## config.mk

```make
export PLATFORM = ihp-sg13g2
export DESIGN_NAME = hamming_rx_sequencer
export DESIGN_NICKNAME = d
export VERILOG_FILES = /design/src/rtl/hrx_pkg.sv /design/src/rtl/hrx_byte_fifo.sv /design/src/rtl/hamming_rx_sequencer.sv
export SDC_FILE = /design/constraint.sdc
export NUM_CORES = 1
export LEC_CHECK = 0
export BUFFER_PORTS_ARGS = -buffer_cell sg13g2_buf_2
export CORE_MARGIN = 22
export CORE_UTILIZATION = 30
export DETAILED_ROUTE_END_ITERATION = 8
export PLACE_DENSITY = 0.54
export SLEW_MARGIN = 30
export SYNTH_ARGS = -nofsm -noshare
export SYNTH_HDL_FRONTEND = slang
export SYNTH_SLANG_ARGS = --single-unit
```

## constraint.sdc

```tcl
create_clock -name clk -period 2.4 [get_ports clk]
set_input_delay 0.24 -clock clk [delete_from_list [all_inputs] [get_ports clk]]
set_output_delay 0.24 -clock clk [all_outputs]
set_load 0.1 [all_outputs]
```

## src/rtl/hrx_pkg.sv

```systemverilog
// Shared types, widths and error-flag indices for the Hamming receive sequencer.
package hrx_pkg;

    localparam int CODE_W  = 7;
    localparam int NIB_W   = 4;
    localparam int SYN_W   = 3;
    localparam int BYTE_W  = 2 * NIB_W;
    localparam int ENTRY_W = BYTE_W + 1;
    localparam int ERR_W   = 4;
    localparam int CNT_W   = 16;

    localparam int ERR_DEC_TO = 0;
    localparam int ERR_GAP    = 1;
    localparam int ERR_OVF    = 2;
    localparam int ERR_OVR    = 3;

    typedef enum logic [1:0] {
        IDLE     = 2'd0,
        DECODE   = 2'd1,
        ASSEMBLE = 2'd2
    } hrx_state_e;

    // A nonzero syndrome means the decoder repaired one bit of the codeword.
    function automatic logic syn_corrected(input logic [SYN_W-1:0] syn);
        return |syn;
    endfunction

endpackage : hrx_pkg

```

## src/rtl/hrx_byte_fifo.sv

```systemverilog
// Small synchronous FIFO holding assembled bytes plus their correction bit.
// Push while full is accepted only when a pop happens in the same cycle.
module hrx_byte_fifo #(
    parameter int DEPTH = 4,
    parameter int WIDTH = 9
) (
    input  logic             clk,
    input  logic             rst,
    input  logic             push,
    input  logic             pop,
    input  logic [WIDTH-1:0] din,
    output logic [WIDTH-1:0] dout,
    output logic             full,
    output logic             empty
);

    localparam int AW = (DEPTH > 1) ? $clog2(DEPTH) : 1;
    localparam logic [AW:0]   CNT_FULL = (AW + 1)'(DEPTH);
    localparam logic [AW:0]   CNT_ONE  = (AW + 1)'(1);
    localparam logic [AW-1:0] PTR_ONE  = AW'(1);

    logic [WIDTH-1:0] mem_r [DEPTH];
    logic [AW-1:0]    wr_ptr_r;
    logic [AW-1:0]    rd_ptr_r;
    logic [AW:0]      count_r;
    logic             do_push_s;
    logic             do_pop_s;

    assign full      = (count_r == CNT_FULL);
    assign empty     = (count_r == {(AW + 1){1'b0}});
    assign do_pop_s  = pop & ~empty;
    assign do_push_s = push & (~full | do_pop_s);
    assign dout      = empty ? {WIDTH{1'b0}} : mem_r[rd_ptr_r];

    // Entry storage; contents are don't-care until written.
    always_ff @(posedge clk) begin
        if (do_push_s) begin
            mem_r[wr_ptr_r] <= din;
        end
    end

    // Pointers wrap naturally because DEPTH is a power of two.
    always_ff @(posedge clk) begin
        if (rst) begin
            wr_ptr_r <= {AW{1'b0}};
            rd_ptr_r <= {AW{1'b0}};
            count_r  <= {(AW + 1){1'b0}};
        end else begin
            if (do_push_s) begin
                wr_ptr_r <= wr_ptr_r + PTR_ONE;
            end
            if (do_pop_s) begin
                rd_ptr_r <= rd_ptr_r + PTR_ONE;
            end
            case ({do_push_s, do_pop_s})
                2'b10:   count_r <= count_r + CNT_ONE;
                2'b01:   count_r <= count_r - CNT_ONE;
                default: count_r <= count_r;
            endcase
        end
    end

endmodule : hrx_byte_fifo

```

## src/rtl/hamming_rx_sequencer.sv

```systemverilog
// Sequences UART codewords through an external Hamming(7,4) decoder and packs nibble pairs into bytes.
// Optional corrected-nibble counter enabled by defining HRX_STATS_EN.
module hamming_rx_sequencer
    import hrx_pkg::*;
#(
    parameter int DEPTH       = 4,
    parameter int DEC_TIMEOUT = 15,
    parameter int GAP_TIMEOUT = 4095
) (
    input  logic              clk,
    input  logic              rst,
    input  logic              rx_valid,
    input  logic [CODE_W-1:0] rx_code,
    output logic              dec_en,
    output logic [CODE_W-1:0] dec_code,
    input  logic              dec_valid,
    input  logic [NIB_W-1:0]  dec_data,
    input  logic [SYN_W-1:0]  dec_syndrome,
    output logic              out_valid,
    input  logic              out_ready,
    output logic [BYTE_W-1:0] out_data,
    output logic              out_corr,
    output logic              busy,
    output logic [ERR_W-1:0]  err_flags,
    input  logic              clr_err,
    output logic [CNT_W-1:0]  corr_cnt
);

    localparam int DW = $clog2(DEC_TIMEOUT + 1);
    localparam int GW = $clog2(GAP_TIMEOUT + 1);
    localparam logic [DW-1:0] DEC_LAST = DW'(DEC_TIMEOUT - 1);
    localparam logic [DW-1:0] DEC_INC  = DW'(1);
    localparam logic [GW-1:0] GAP_LAST = GW'(GAP_TIMEOUT - 1);
    localparam logic [GW-1:0] GAP_INC  = GW'(1);

    hrx_state_e          state_r;
    logic                dec_en_r;
    logic [CODE_W-1:0]   dec_code_r;
    logic [DW-1:0]       wait_cnt_r;
    logic [GW-1:0]       gap_cnt_r;
    logic                half_r;
    logic [NIB_W-1:0]    nib_r;
    logic                corr_r;
    logic [NIB_W-1:0]    low_r;
    logic                corr_low_r;
    logic [ERR_W-1:0]    err_r;

    logic                dec_to_s;
    logic                gap_to_s;
    logic                push_s;
    logic                pop_s;
    logic                fifo_full_s;
    logic                fifo_empty_s;
    logic [ENTRY_W-1:0]  fifo_din_s;
    logic [ENTRY_W-1:0]  fifo_dout_s;
    logic [ERR_W-1:0]    err_set_s;

    assign dec_to_s   = (state_r == DECODE) && !dec_valid && (wait_cnt_r == DEC_LAST);
    assign gap_to_s   = (state_r == IDLE) && half_r && (gap_cnt_r == GAP_LAST);
    assign push_s     = (state_r == ASSEMBLE) && half_r;
    assign pop_s      = out_ready && !fifo_empty_s;
    assign fifo_din_s = {nib_r, low_r, corr_r | corr_low_r};

    assign dec_en    = dec_en_r;
    assign dec_code  = dec_code_r;
    assign out_valid = ~fifo_empty_s;
    assign out_data  = fifo_dout_s[ENTRY_W-1:1];
    assign out_corr  = fifo_dout_s[0];
    assign busy      = (state_r != IDLE) || half_r;
    assign err_flags = err_r;

    hrx_byte_fifo #(
        .DEPTH (DEPTH),
        .WIDTH (ENTRY_W)
    ) u_fifo (
        .clk   (clk),
        .rst   (rst),
        .push  (push_s),
        .pop   (pop_s),
        .din   (fifo_din_s),
        .dout  (fifo_dout_s),
        .full  (fifo_full_s),
        .empty (fifo_empty_s)
    );

    // Receive FSM with decode wait timer, gap timer and nibble pairing.
    always_ff @(posedge clk) begin
        if (rst) begin
            state_r    <= IDLE;
            dec_en_r   <= 1'b0;
            dec_code_r <= {CODE_W{1'b0}};
            wait_cnt_r <= {DW{1'b0}};
            gap_cnt_r  <= {GW{1'b0}};
            half_r     <= 1'b0;
            nib_r      <= {NIB_W{1'b0}};
            corr_r     <= 1'b0;
            low_r      <= {NIB_W{1'b0}};
            corr_low_r <= 1'b0;
        end else begin
            dec_en_r <= 1'b0;
            case (state_r)
                IDLE: begin
                    if (gap_to_s) begin
                        half_r    <= 1'b0;
                        gap_cnt_r <= {GW{1'b0}};
                    end else if (half_r) begin
                        gap_cnt_r <= gap_cnt_r + GAP_INC;
                    end
                    if (rx_valid) begin
                        dec_code_r <= rx_code;
                        dec_en_r   <= 1'b1;
                        wait_cnt_r <= {DW{1'b0}};
                        state_r    <= DECODE;
                    end
                end
                DECODE: begin
                    if (dec_valid) begin
                        nib_r   <= dec_data;
                        corr_r  <= syn_corrected(dec_syndrome);
                        state_r <= ASSEMBLE;
                    end else if (dec_to_s) begin
                        state_r <= IDLE;
                    end else begin
                        wait_cnt_r <= wait_cnt_r + DEC_INC;
                    end
                end
                ASSEMBLE: begin
                    if (half_r) begin
                        half_r <= 1'b0;
                    end else begin
                        low_r      <= nib_r;
                        corr_low_r <= corr_r;
                        half_r     <= 1'b1;
                        gap_cnt_r  <= {GW{1'b0}};
                    end
                    state_r <= IDLE;
                end
                default: begin
                    state_r <= IDLE;
                end
            endcase
        end
    end

    // Collect this cycle's error events.
    always_comb begin
        err_set_s             = {ERR_W{1'b0}};
        err_set_s[ERR_DEC_TO] = dec_to_s;
        err_set_s[ERR_GAP]    = gap_to_s;
        err_set_s[ERR_OVF]    = push_s && fifo_full_s && !pop_s;
        err_set_s[ERR_OVR]    = rx_valid && (state_r != IDLE);
    end

    // Sticky flags; a new event in the clearing cycle survives the clear.
    always_ff @(posedge clk) begin
        if (rst) begin
            err_r <= {ERR_W{1'b0}};
        end else if (clr_err) begin
            err_r <= err_set_s;
        end else begin
            err_r <= err_r | err_set_s;
        end
    end

`ifdef HRX_STATS_EN
    logic [CNT_W-1:0] corr_cnt_r;
    logic             cnt_inc_s;

    assign cnt_inc_s = (state_r == ASSEMBLE) && corr_r;
    assign corr_cnt  = corr_cnt_r;

    // Saturating count of corrected nibbles, zeroed by clr_err.
    always_ff @(posedge clk) begin
        if (rst) begin
            corr_cnt_r <= {CNT_W{1'b0}};
        end else if (clr_err) begin
            corr_cnt_r <= {{(CNT_W - 1){1'b0}}, cnt_inc_s};
        end else if (cnt_inc_s && (corr_cnt_r != {CNT_W{1'b1}})) begin
            corr_cnt_r <= corr_cnt_r + {{(CNT_W - 1){1'b0}}, 1'b1};
        end else begin
            corr_cnt_r <= corr_cnt_r;
        end
    end
`else
    assign corr_cnt = {CNT_W{1'b0}};
`endif

endmodule : hamming_rx_sequencer
```

## ihp-sg13g2_excerpts/config.mk

```make
# Excerpt of ihp-sg13g2/config.mk
# A value set with ?= is a default, which the design's own settings replace.
export DONT_USE_CELLS += \
sg13g2_lgcp_1 \
sg13g2_sighold \
sg13g2_slgcp_1 \
sg13g2_dfrbp_2
export MIN_ROUTING_LAYER    ?= Metal2
export MAX_ROUTING_LAYER    ?= Metal5
```

## ihp-sg13g2_excerpts/tech.lef

```lef
# Excerpt of ihp-sg13g2/lef/sg13g2_tech.lef
LAYER Metal2
  TYPE ROUTING ;
  DIRECTION VERTICAL ;
  PITCH 0.48 ;
  WIDTH 0.20 ;
END Metal2
LAYER Metal3
  TYPE ROUTING ;
  DIRECTION HORIZONTAL ;
  PITCH 0.42 ;
  WIDTH 0.20 ;
END Metal3
LAYER Metal4
  TYPE ROUTING ;
  DIRECTION VERTICAL ;
  PITCH 0.48 ;
  WIDTH 0.20 ;
END Metal4
LAYER Metal5
  TYPE ROUTING ;
  DIRECTION HORIZONTAL ;
  PITCH 0.42 ;
  WIDTH 0.20 ;
END Metal5
# Excerpt of ihp-sg13g2/lef/sg13g2_stdcell.lef
SITE CoreSite
  CLASS CORE ;
  SIZE 0.48 BY 3.78 ;
END CoreSite
```

## ihp-sg13g2_excerpts/setRC.tcl

```tcl
# Excerpt of ihp-sg13g2/setRC.tcl
# kohm/um and pF/um, for estimates until the routed wires are extracted.
set_layer_rc -layer Metal2 -resistance 2.53519E-03 -capacitance 1.69121E-04
set_layer_rc -layer Metal3 -resistance 1.54329E-03 -capacitance 1.82832E-04
set_layer_rc -layer Metal4 -resistance 6.31424E-04 -capacitance 1.66454E-04
set_layer_rc -layer Metal5 -resistance 6.84051E-04 -capacitance 8.57431E-05
set_wire_rc -signal -resistance 2.07259E-03 -capacitance 1.73072E-04
set_wire_rc -clock -resistance 2.48603E-03 -capacitance 1.44812E-04
```

## ihp-sg13g2_excerpts/cells.lib

```liberty
/* Parts of the Liberty data used for synthesis and timing (excerpt, values as in the source). It
   holds, for a selection of cell families, the type with the most total area after synthesis (run
   1). It also covers part of the worst setup path after synthesis (run 1). Some of that path's arcs
   have their delay table, with only the index points near the path's slews and loads. The other
   tables are samples, cut to their first index points. Other cells, attributes and tables are
   omitted. */
/* ihp-sg13g2/lib/sg13g2_stdcell_typ_1p20V_25C.lib */
library (sg13g2_stdcell_typ_1p20V_25C) {
  delay_model : table_lookup;
  capacitive_load_unit (1,pf);
  leakage_power_unit : "1pW";
  time_unit : "1ns";
  voltage_unit : "1V";
  nom_temperature : 25;
  nom_voltage : 1.2;
  operating_conditions (sg13g2_stdcell_typ_1p20V_25C) {
    process : 1;
    temperature : 25;
    voltage : 1.2;
  }
  lu_table_template (TIMING_DELAY_7x7ds1) {
    variable_1 : input_net_transition;
    variable_2 : total_output_net_capacitance;
  }
  power_lut_template (passive_POWER_7x1ds1) {
    variable_1 : input_transition_time;
  }
  cell (sg13g2_a21oi_1) {
    area : 9.072;
    cell_leakage_power : 114.477;
    pin (Y) {
      direction : "output";
      function : "!((A1*A2)+B1)";
      max_capacitance : 0.3;
    }
    pin (A1) {
      direction : "input";
      capacitance : 0.00301392;
    }
    pin (A2) {
      direction : "input";
      capacitance : 0.00304949;
    }
    pin (B1) {
      direction : "input";
      capacitance : 0.00287829;
    }
  }
  cell (sg13g2_and2_1) {
    area : 9.072;
    pin (X) {
      direction : "output";
      function : "(A*B)";
      max_capacitance : 0.3;
      timing () {
        related_pin : "A";
        timing_sense : positive_unate;
        timing_type : combinational;
        cell_rise (TIMING_DELAY_7x7ds1) {
          index_1 ("0.174, 0.3294, 0.6408");
          index_2 ("0.0648, 0.108, 0.18");
          values ( \
            "0.305842, 0.425474, 0.624939", \
            "0.337999, 0.457728, 0.657588", \
            "0.384691, 0.503639, 0.703789" \
          );
        }
      }
    }
    pin (A) {
      direction : "input";
      capacitance : 0.00254256;
    }
    pin (B) {
      direction : "input";
      capacitance : 0.00253612;
    }
  }
  cell (sg13g2_buf_1) {
    area : 7.2576;
    pin (X) {
      direction : "output";
      function : "A";
      max_capacitance : 0.3;
      timing () {
        related_pin : "A";
        timing_sense : positive_unate;
        timing_type : combinational;
        cell_rise (TIMING_DELAY_7x7ds1) {
          index_1 ("0.0186, 0.0966, 0.174");
          index_2 ("0.108, 0.18, 0.3");
          values ( \
            "0.350969, 0.551218, 0.884669", \
            "0.385024, 0.585176, 0.91895", \
            "0.406452, 0.606907, 0.940268" \
          );
        }
      }
    }
    pin (A) {
      direction : "input";
      capacitance : 0.00226339;
    }
  }
  cell (sg13g2_dfrbpq_1) {
    area : 48.9888;
    cell_leakage_power : 510.516;
    pin (Q) {
      direction : "output";
      function : "IQ";
      max_capacitance : 0.3;
      timing () {
        related_pin : "CLK";
        timing_sense : non_unate;
        timing_type : rising_edge;
        cell_rise (TIMING_DELAY_7x7ds1) {
          index_1 ("0.0186, 0.0966");
          index_2 ("0.001, 0.0234");
          values ( \
            "0.156312, 0.221556", \
            "0.193883, 0.259702" \
          );
        }
      }
    }
    pin (CLK) {
      direction : "input";
      capacitance : 0.00276968;
      internal_power () {
        rise_power (passive_POWER_7x1ds1) {
          index_1 ("0.0186, 0.0966");
          values ( \
            "0.0110468, 0.0106605" \
          );
        }
      }
    }
    pin (D) {
      direction : "input";
      capacitance : 0.00141962;
    }
    pin (RESET_B) {
      direction : "input";
      capacitance : 0.00508666;
    }
    ff (IQ,IQN) {
      clear : "RESET_B'";
      clocked_on : "CLK";
      next_state : "D";
    }
  }
  cell (sg13g2_mux2_1) {
    area : 18.144;
    cell_leakage_power : 246.339;
    pin (X) {
      direction : "output";
      function : "(!S*A0)+(S*A1)";
      max_capacitance : 0.3;
    }
    pin (A0) {
      direction : "input";
      capacitance : 0.00278055;
    }
    pin (A1) {
      direction : "input";
      capacitance : 0.00288461;
    }
    pin (S) {
      direction : "input";
      capacitance : 0.00505031;
    }
  }
  cell (sg13g2_nand2_1) {
    area : 7.2576;
    cell_leakage_power : 81.2456;
    pin (Y) {
      direction : "output";
      function : "!(A*B)";
      max_capacitance : 0.3;
    }
    pin (A) {
      direction : "input";
      capacitance : 0.00288593;
    }
    pin (B) {
      direction : "input";
      capacitance : 0.00297812;
    }
  }
  cell (sg13g2_or3_1) {
    area : 12.7008;
    pin (X) {
      direction : "output";
      function : "(A+B+C)";
      max_capacitance : 0.3;
      timing () {
        related_pin : "C";
        timing_sense : positive_unate;
        timing_type : combinational;
        cell_rise (TIMING_DELAY_7x7ds1) {
          index_1 ("0.0966, 0.174");
          index_2 ("0.001, 0.0234, 0.039");
          values ( \
            "0.0926472, 0.159668, 0.203109", \
            "0.11542, 0.183625, 0.2273" \
          );
        }
      }
    }
    pin (A) {
      direction : "input";
      capacitance : 0.00259423;
    }
    pin (B) {
      direction : "input";
      capacitance : 0.00252763;
    }
    pin (C) {
      direction : "input";
      capacitance : 0.00240308;
    }
  }
}
```

* Use of the excerpt's cells after synthesis (run 1) *
cells by type
  cell type         count  area (um2)
  dfrbpq_1          86     4213.0
  mux2_1            37     671.3
  nand2_1           51     370.1
  a21oi_1           32     290.3
  buf_1             24     174.2
  and2_1            14     127.0
  or3_1             1      12.7
  other types (27)  129    1562.2
  total             374    7420.9

* Cell delays on the worst setup path before layout (run 1) *
OpenSTA, ideal clock, no wires.

launch
  kind = flip-flop to output port
  launch clock arrival = 0.0000 ns

arc by arc
  cell type  arc     edge in and out  input transition (ns)  fanout  load capacitance (pF)  cell delay (ns)
  dfrbpq_1   CLK->Q  rise->rise       0.0000                 7       0.0229                 0.2110
  or3_1      C->X    rise->rise       0.1012                 3       0.0085                 0.1164
  buf_1      A->X    rise->rise       0.0475                 10      0.1229                 0.4050
  and2_1     A->X    rise->rise       0.5053                 1       0.1000                 0.4616

end of the path
  arrival time = 1.1940 ns
  data required time = 2.1600 ns
  path slack = 0.9660 ns

==> results.sh, run 1 <==
export IMPL_antenna_found_initial=0
export IMPL_synth_xor_area_share_pct=2.738
export IMPL_routed_via_density=5.271
export IMPL_tap_cell_count=0
export IMPL_io_pins=59
export IMPL_clkPwrFrac_pct=40.6
export IMPL_post_cts_setup_buffer_count=0
export IMPL_synthesis_area_mm2=0.007421
export IMPL_syn_inst=374
export IMPL_grt_usage_pct=4.571
export IMPL_place_gp_congestion=0.5212
export IMPL_yosysTopAreaCell="dfrbpq_1"
export IMPL_drtPass1Iterations=4
export IMPL_hold_buffers=0
export IMPL_worstReg2RegEnd="u_fifo.mem_r[0][2]"
export IMPL_critical_path_class="register to output pin"
export IMPL_violations="fanout limit"
export IMPL_initial_core_util_pct=30.51
export IMPL_wirelength_um=13060
export IMPL_combPwrFrac_pct=4.9
export IMPL_core_area_mm2=0.02433
export IMPL_required_ps=2160
export IMPL_diodes=0
export IMPL_clk_path_buf_depth=2
export IMPL_first_global_vias=2992
export IMPL_power_total_mw=3.624
export IMPL_netSwitchingFraction_pct=17.01
export IMPL_wl_per_cell_um=24.79
export IMPL_cts_sinks=86
export IMPL_clk_latency_ps=300
export IMPL_fin_crit_ps=1737
export IMPL_drtAntennaViolNets=0
export IMPL_min_period_over_period_pct=72.40
export IMPL_initialDrtViolationCount=86
export IMPL_clk_pin_slew_ps=30
export IMPL_die_area_mm2=0.04051
export IMPL_muxShareOfSynthArea_pct=13.67
export IMPL_metal2_length_um=7360
export IMPL_grt_overflow_total=0
export IMPL_grt_first_pass_wirelength_um=20200
export IMPL_drv_slew=0
export IMPL_synth_compound_area_share_pct=5.916
export IMPL_synthSimpleGateAreaFrac_pct=16.06
export IMPL_whs_ps=113.4
export IMPL_startpoint_type="register"
export IMPL_hpwl_um=10190
export IMPL_worstReg2RegStart="state_r[1]"
export IMPL_io_buffers=42
export IMPL_slew_headroom_pct=86.33
export IMPL_die_h_um=201.3
export IMPL_fill_cells=1548
export IMPL_route_detailed_drc=0
export IMPL_dpl_cell_area_mm2=0.008337
export IMPL_finalSetupViolCount=0
export IMPL_area_growth_pct=23.18
export IMPL_cts_resized=0
export IMPL_synth_comb_area_leader="simple AND/OR/NAND/NOR gates"
export IMPL_ys_seq_area_share_pct=56.77
export IMPL_hold_viol_final=0
export IMPL_ys_top_cells_by_area="dfrbpq_1 57%, mux2_1 9.0%, nand2_1 5.0%"
export IMPL_fmax_mhz=575.5
export IMPL_hold_depth=3
export IMPL_p_leak_nw=988.0
export IMPL_worst_slew_pin_slew_ps=342.7
export IMPL_drive_gt1_share_pct=12.52
export IMPL_hold_path_class="input pin to register"
export IMPL_yosysWarnings=1
export IMPL_root_buffer="buf_8"
export IMPL_setup_tns_ps=0
export IMPL_post_route_util_pct=37.58
export IMPL_synth_cell_types=34
export IMPL_final_cell_mix="86 x dfrbpq_1, 86 x tiehi, 51 x nand2_1, 42 x buf_2, 37 x mux2_1"
export IMPL_r2r_slack_ps=810
export IMPL_finalInstanceArea_mm2=0.009141
export IMPL_routed_via_count=2778
export IMPL_pwr_density_cell_mw_per_mm2=396.4
export IMPL_worstPathArrival_ps=1500
export IMPL_maxCapViolCount=0
export IMPL_worstRegToRegCells=6
export IMPL_p_int_mw=3.006
export IMPL_cts_max_level=4
export IMPL_critPathCapture="out_data[5]"
export IMPL_die_width_um=201.3
export IMPL_peakVddDrop_v=0.005544
export IMPL_netlist_area_leader_share_pct=56.77
export IMPL_syn_area_per_cell_um2=19.84
export IMPL_endpoint_kind="output pin"
export IMPL_placementRows=41
export IMPL_path_max_fanout=7
export IMPL_p_seq_share_pct=54.5
export IMPL_p_switching_uw=616.3
export IMPL_synth_seq_cells=86
export IMPL_num_nets_final=539
export IMPL_cts_buffers=17
export IMPL_rsz0062_at_grt="no"
export IMPL_grt_max_degree=17
export IMPL_finClkSkew_ps=5.758
export IMPL_status="complete, but fails checks"
export IMPL_wl_metal4_um=35
export IMPL_metal3RoutedLength_um=5666
export IMPL_cts_tree="done"
export IMPL_drv_fanout=1
how the worst min path moves through the flow:
stage	slack, ps	from	endpoint
global route	90	dec_data[2]	nib_r[2]
CTS	100	dec_data[3]	nib_r[3]
detailed placement	290	gap_cnt_r[7]	gap_cnt_r[7]
global placement	280	gap_cnt_r[7]	gap_cnt_r[7]
finish	110	dec_data[2]	nib_r[2]
floorplan	260	gap_cnt_r[7]	gap_cnt_r[7]
state kept, by name (all words and copies together) (netlist names), 3 cells and up, named ones only:
name / flops
dec_code: 7
err_flags: 4
low_r: 4
nib_r: 4
u_fifo.count_r: 3
u_fifo.mem_r: 36
gap_cnt_r: 12
wait_cnt_r: 4
power groups by stage:
stage          Sequential [mW]  Combinational [mW]  Clock [mW]
2_1_floorplan             2.02               0.117           0
3_3_place_gp              1.99               0.174           0
3_5_place_dp              1.99               0.175           0
4_1_cts                   1.98               0.175        1.50
5_1_grt                   1.98               0.192        1.56
6_report                  1.98               0.177        1.47
worst max-delay path, stage by stage (launching register included):
cell	delay (ps)
dfrbpq_1	390
buf_1	250
mux4_1	280
and2_1	90
buf_2	190
cell usage after synthesis:
cell,number
nor2b_1,6
nor3_1,8
mux2_1,37
nand2b_1,5
a221oi_1,1
nor2_1,26
tiehi,1
buf_1,24
nor2b_2,1
nor4_2,1
or2_1,2
inv_1,7
nand2_2,1
buf_4,3
or3_1,1
nand2_1,51
a22oi_1,1
buf_2,2
nand3_1,8
or2_2,2
nand4_1,4
xor2_1,8
tielo,1
nand3b_1,6
buf_8,3
and2_1,14
a21oi_2,1
o21ai_1,12
xnor2_1,6
mux4_1,9
dfrbpq_1,86
nor2_2,1
a21oi_1,32
nor4_1,3
cells by family after synthesis:
logic type	count (synthesis)
AND/OR/NAND/NOR	140
flip-flops	86
AO/OA/AOI/OAI	47
multiplexers	46
other	2
buffers and inverters	39
XOR/XNOR	14
metrics by stage:
stage,worst slack [ps],cells
finish,662.5,527
global route,569.5,527
CTS,624.3,527
detailed placement,798.7,500
global placement,879.5,500
floorplan,966.0,474
routing by layer:
layer	part of all wire [%]	track usage [%]	vias up
Metal4	0.27	0	0
Metal3	43	7.247	11
Metal5	0	0	-
Metal2	56	11.51	1224
Metal1	-	-	1543
cell type report:
class                           instances  area (um2)  area share, %
Multi-Input combinational cell        247        2849          31.16
Timing Repair Buffer                   58       497.1          5.439
Inverter                                7       38.10         0.4168
Clock inverter                         10       54.43         0.5955
Sequential cell                        86        4213          46.09
Clock buffer                           17       749.3          8.198
Tie cell                              102       740.3          8.098
Power figures use the tool's default switching activity.
==> inputs of run 2 (changes only) <==
- clock period: 2.4 -> 1.8 ns (I/O delays scaled with it)
==> run 2 against run 1 <==
Compared with the run above:
- the flow still finishes with violations (fanout limit)
- register-to-register slack got worse by 470 ps
- via count decreased by 0.32%
- sequential power increased by 33%
- clock skew increased by 2.4 ps
- flip-flop and latch count unchanged
- setup slack got worse by 390 ps
- global-route usage decreased by 0.068 points
- non-clock buffer count increased by 4
- utilization increased by 0.13 points
- power increased by 34%
- die area unchanged
- critical path type unchanged
- largest power group unchanged
==> results.sh, run 2 (synthesis results as in run 1) <==
export IMPL_metal2_length_um=7228
export IMPL_wl_per_cell_um=24.44
export IMPL_die_area_mm2=0.04051
export IMPL_drive_gt1_share_pct=12.62
export IMPL_drtAntennaViolNets=0
export IMPL_routed_via_density=5.215
export IMPL_peakVddDrop_v=0.01034
export IMPL_r2r_slack_ps=340
export IMPL_wl_metal4_um=32
export IMPL_cts_max_level=4
export IMPL_drtPass1Iterations=4
export IMPL_path_buf_inv=2
export IMPL_grt_max_degree=17
export IMPL_die_h_um=201.3
export IMPL_status="complete, but fails checks"
export IMPL_hold_buffers=0
export IMPL_grt_overflow_total=0
export IMPL_largest_register_ffs=36
export IMPL_route_detailed_drc=0
export IMPL_maxCapViolCount=0
export IMPL_critical_path_class="register to output pin"
export IMPL_routed_via_count=2769
export IMPL_path_max_fanout=7
export IMPL_cts_resized=0
export IMPL_antenna_found_initial=0
export IMPL_initialDrtViolationCount=69
export IMPL_min_period_over_period_pct=85.03
export IMPL_worst_slew_pin_slew_ps=311.7
export IMPL_core_area_mm2=0.02433
export IMPL_die_width_um=201.3
export IMPL_drv_slew=0
export IMPL_place_gp_congestion=0.5213
export IMPL_initial_core_util_pct=30.51
export IMPL_startpoint_type="register"
export IMPL_setup_tns_ps=0
export IMPL_hold_viol_final=0
export IMPL_cp_cell_sequence="buf_2, mux4_1, and2_1, buf_2"
export IMPL_cp_top_family="buffers and inverters"
export IMPL_drv_fanout=1
export IMPL_root_buffer="buf_8"
export IMPL_rsz0062_at_grt="no"
export IMPL_finClkSkew_ps=8.110
export IMPL_clk_path_buf_depth=2
export IMPL_grt_first_pass_wirelength_um=19810
export IMPL_crit_path_frequent_cell="buf_2"
export IMPL_multi_input_area_mm2=0.002849
export IMPL_placementRows=41
export IMPL_violations="fanout limit"
export IMPL_pwr_density_cell_mw_per_mm2=527.8
export IMPL_cts_buffers=17
export IMPL_diodes=0
export IMPL_final_cell_mix="86 x dfrbpq_1, 86 x tiehi, 51 x nand2_1, 43 x buf_2, 37 x mux2_1"
export IMPL_metal3RoutedLength_um=5720
export IMPL_io_pins=59
export IMPL_p_leak_nw=990.9
export IMPL_post_cts_setup_buffer_count=0
export IMPL_fmax_mhz=653.4
export IMPL_area_growth_pct=23.59
export IMPL_hpwl_um=10040
export IMPL_slew_headroom_pct=87.57
export IMPL_grt_usage_pct=4.503
export IMPL_tap_cell_count=0
export IMPL_first_global_vias=2959
export IMPL_regMostFlops="u_fifo.mem_r"
export IMPL_seq_area_mm2=0.004213
export IMPL_clk_pin_slew_ps=30
export IMPL_endpoint_kind="output pin"
export IMPL_worstPathArrival_ps=1350
export IMPL_fin_crit_ps=1530
export IMPL_clk_latency_ps=300
export IMPL_slowest_stage="mux4_1"
export IMPL_cts_sinks=86
export IMPL_finalInstanceArea_mm2=0.009172
export IMPL_cpPeakStageDelay_ps=290
export IMPL_fill_cells=1519
export IMPL_num_nets_final=543
export IMPL_wirelength_um=12980
export IMPL_required_ps=1620
export IMPL_cts_tree="done"
export IMPL_finalSetupViolCount=0
export IMPL_io_buffers=42
export IMPL_hold_path_class="input pin to register"
export IMPL_dpl_cell_area_mm2=0.008368
## run 2: cell types whose count changed in the layout (fill, tap and decap cells not counted)
cell   previous run  this run
buf_2            42        43
buf_1            16        19
## run 2: final cells by class
| class | count | share of cell area, % |
|---|---|---|
| clock buffers | 17 | 8.170 |
| clock inverters | 10 | 0.5935 |
| inverters | 7 | 0.4154 |
| multi-input cells | 247 | 31.06 |
| flip-flops and latches | 86 | 45.93 |
| tie cells | 102 | 8.071 |
| repair buffers | 62 | 5.757 |
## run 2: tightest hold or removal path: stages
cell	delay, ps
buf_2	60
nand2_1	30
a21oi_1	50
## run 2: power breakdown
group	switching [mW]	total [mW]	internal, mW
logic	0.192	0.236	0.0438
registers	0.0144	2.63	2.62
clock network	0.623	1.97	1.35
total	0.830	4.84	4.01
## run 2: metrics by stage
stage	power, mW	util (%)	worst slack [ps]	hold WS (ps)	instances
floorplan	2.848	-	426.0	264.5	474
global placement	2.889	34.40	406.8	288.5	504
detailed placement	2.890	34.40	327.9	283.2	504
CTS	4.880	37.70	231.3	36.07	531
global route	4.970	37.70	180.3	37.38	531
finish	4.841	37.70	269.5	49.98	531
## run 2: final timing paths
check	startpoint	endpoint	cells after the start
setup / recovery	register	out_data[5]	4
hold / removal	rx_code[6]	dec_code[6]	3
setup reg to reg	half_r	gap_cnt_r[7]	6
hold reg to reg	gap_cnt_r[7]	gap_cnt_r[7]	2
## run 2: per-layer routing
metal / part of all wire [%] / track usage (%) / vias up
Metal5: 0 / 0 / -
Metal4: 0.25 / 0 / 0
Metal3: 44 / 7.204 / 16
Metal2: 56 / 11.25 / 1209
Metal1: - / - / 1544
==> inputs of run 3 (changes only) <==
- ABC_AREA: not set -> 1
==> run 3 against run 2 <==
Compared with the run above:
- the run still ends with fanout limit unresolved
- first-iteration DRC count grew 45%
- synthesized cell count increased by 32%
- routed wire length up 4.8%
- setup slack worse by 95 ps
- worst hold slack worse by 0.52 ps
- via count rose by 19%
- fmax shrank 5.8%
- critical path depth is 2 higher
- power is 0.58% higher
- register-to-register slack improved by 120 ps
- largest power group unchanged
- highest routed layer is now Metal5
==> results.sh, run 3 <==
export IMPL_endpoint_kind="output pin"
export IMPL_cp_cell_sequence="nor2_1, nand2_1, inv_1, buf_1, a21oi_1, buf_2"
export IMPL_route_detailed_drc=0
export IMPL_syn_area_per_cell_um2=15.16
export IMPL_status="complete, but fails checks"
export IMPL_placementRows=41
export IMPL_finalInstanceArea_mm2=0.009315
export IMPL_die_area_mm2=0.04087
export IMPL_dpl_worst_slack_ps=452.5
export IMPL_fin_crit_ps=1626
export IMPL_clk_pin_slew_ps=30
export IMPL_drtAntennaViolNets=0
export IMPL_regMostFlops="u_fifo.mem_r"
export IMPL_fmax_mhz=615.2
export IMPL_cts_tree="done"
export IMPL_tap_cell_count=0
export IMPL_yosysWarnings=1
export IMPL_yosys_top_cells_count="86 x dfrbpq_1, 74 x nand2_1, 62 x inv_1"
export IMPL_die_width_um=202.2
export IMPL_yosysTopAreaCell="dfrbpq_1"
export IMPL_cts_buffers=17
export IMPL_critical_path_class="register to output pin"
export IMPL_routed_via_count=3296
export IMPL_maxCapViolCount=0
export IMPL_slew_headroom_pct=87.67
export IMPL_diodes=0
export IMPL_rsz0062_at_grt="no"
export IMPL_grt_first_pass_wirelength_um=21380
export IMPL_synth_seq_cells=86
export IMPL_setup_ws_ps=174.5
export IMPL_worstPathArrival_ps=1450
export IMPL_wirelength_um=13600
export IMPL_grt_overflow_total=0
export IMPL_die_h_um=202.2
export IMPL_initial_core_util_pct=30.66
export IMPL_peakVddDrop_v=0.007395
export IMPL_hold_viol_final=0
export IMPL_hpwl_um=10610
export IMPL_synth_most_common_cell="dfrbpq_1"
export IMPL_finalSetupViolCount=0
export IMPL_ys_seq_area_share_pct=56.14
export IMPL_fill_cells=1590
export IMPL_cts_resized=0
export IMPL_ys_top_cells_by_area="dfrbpq_1 56%, nand2_1 7.2%, a21oi_1 6.6%"
export IMPL_core_area_mm2=0.02447
export IMPL_clk_latency_ps=300
export IMPL_startpoint_type="register"
export IMPL_seq_area_mm2=0.004213
export IMPL_required_ps=1620
export IMPL_dpl_cell_area_mm2=0.008511
export IMPL_drive_gt1_share_pct=10.35
export IMPL_cp_top_family="buffers and inverters"
export IMPL_first_global_vias=3403
export IMPL_num_nets_final=669
export IMPL_syn_inst=495
export IMPL_netlist_area_leader_share_pct=56.14
export IMPL_cpPeakStageDelay_ps=210
export IMPL_hold_buffers=0
export IMPL_slowest_stage="buf_1"
export IMPL_root_buffer="buf_8"
export IMPL_setup_tns_ps=0
export IMPL_path_buf_inv=3
export IMPL_cts_sinks=86
export IMPL_cts_max_level=4
export IMPL_ys_dominant_reg_cell="dfrbpq_1"
export IMPL_io_buffers=42
export IMPL_grt_usage_pct=4.622
export IMPL_antenna_found_initial=0
export IMPL_multi_input_area_mm2=0.002662
export IMPL_clk_path_buf_depth=2
export IMPL_wl_per_cell_um=20.71
export IMPL_path_max_fanout=8
export IMPL_grt_max_degree=17
export IMPL_synth_cell_types=26
export IMPL_pwr_density_cell_mw_per_mm2=522.7
export IMPL_worst_slew_pin_slew_ps=309.1
export IMPL_drv_slew=0
export IMPL_finClkSkew_ps=7.698
export IMPL_largest_register_ffs=36
export IMPL_hold_path_class="input pin to register"
export IMPL_min_period_over_period_pct=90.31
export IMPL_final_cell_mix="86 x dfrbpq_1, 86 x tiehi, 74 x nand2_1, 72 x inv_1, 59 x nor2_1"
export IMPL_synthesis_area_mm2=0.007504
export IMPL_drv_fanout=1
export IMPL_p_leak_nw=984.2
export IMPL_io_pins=59
export IMPL_drtPass1Iterations=4
export IMPL_post_cts_setup_buffer_count=0
export IMPL_initialDrtViolationCount=100
export IMPL_place_gp_congestion=0.5276
export IMPL_violations="fanout limit"
export IMPL_routed_via_density=5.017
export IMPL_area_growth_pct=24.13
==> run 3: final cells by class <==
cell class | instances | area share [%]
tie cells | 102 | 7.947
repair buffers | 64 | 5.804
clock buffers | 17 | 8.044
multi-input cells | 315 | 28.57
inverters | 63 | 3.818
clock inverters | 10 | 0.5843
flip-flops and latches | 86 | 45.23
==> run 3: report_power, final <==
group	switching, mW	internal [mW]
logic	0.213	0.0452
clock network	0.617	1.35
registers	0.0145	2.63
total	0.844	4.02
==> run 3: kinds of logic (layout without fill, tap and decap cells) <==
logic type,count (synthesis),count (layout),synth area share (%)
and+or+nand+nor,203,203,21.71
AOI/OAI and AO/OA,110,110,13.37
other,2,102,0.1934
buffers and inverters,92,154,8.196
xor gates and xnor gates,2,2,0.3868
DFF,86,86,56.14
==> run 3: per-layer routing <==
metal	up-vias	GRT usage [%]	wire, um
Metal3	25	7.919	6121
Metal4	2	0	99
Metal5	-	0	16
Metal1	1858	-	-
Metal2	1411	10.88	7367
==> run 3: final timing paths <==
kind	start	endpoint	slack, ps	cells past startpoint
min	rx_code[6]	dec_code[6]	50	3
max	u_fifo.count_r[0]	out_data[6]	170	6
max reg2reg	state_r[0]	u_fifo.mem_r[1][8]	460	8
min reg2reg	u_fifo.mem_r[0][6]	u_fifo.mem_r[0][6]	290	2
==> run 3: worst reg2reg max path, stage delays in order, from the launching register on <==
cell,delay (ps)
dfrbpq_1,230
inv_8,40
nand3_1,250
nor2_2,150
nand2_2,90
nor2_2,160
buf_1,180
nor2_1,60
a21oi_1,70
==> run 3: stage by stage <==
step | power (mW) | util (%) | std cells | hold WS (ps)
finish | 4.869 | 38.06 | 657 | 49.46
global route | 5.019 | 38.06 | 657 | 28.99
CTS | 4.911 | 38.06 | 657 | 24.88
detailed placement | 2.926 | 34.78 | 630 | 282.4
global placement | 2.923 | 34.78 | 630 | 277.6
floorplan | 2.876 | - | 595 | 265.6
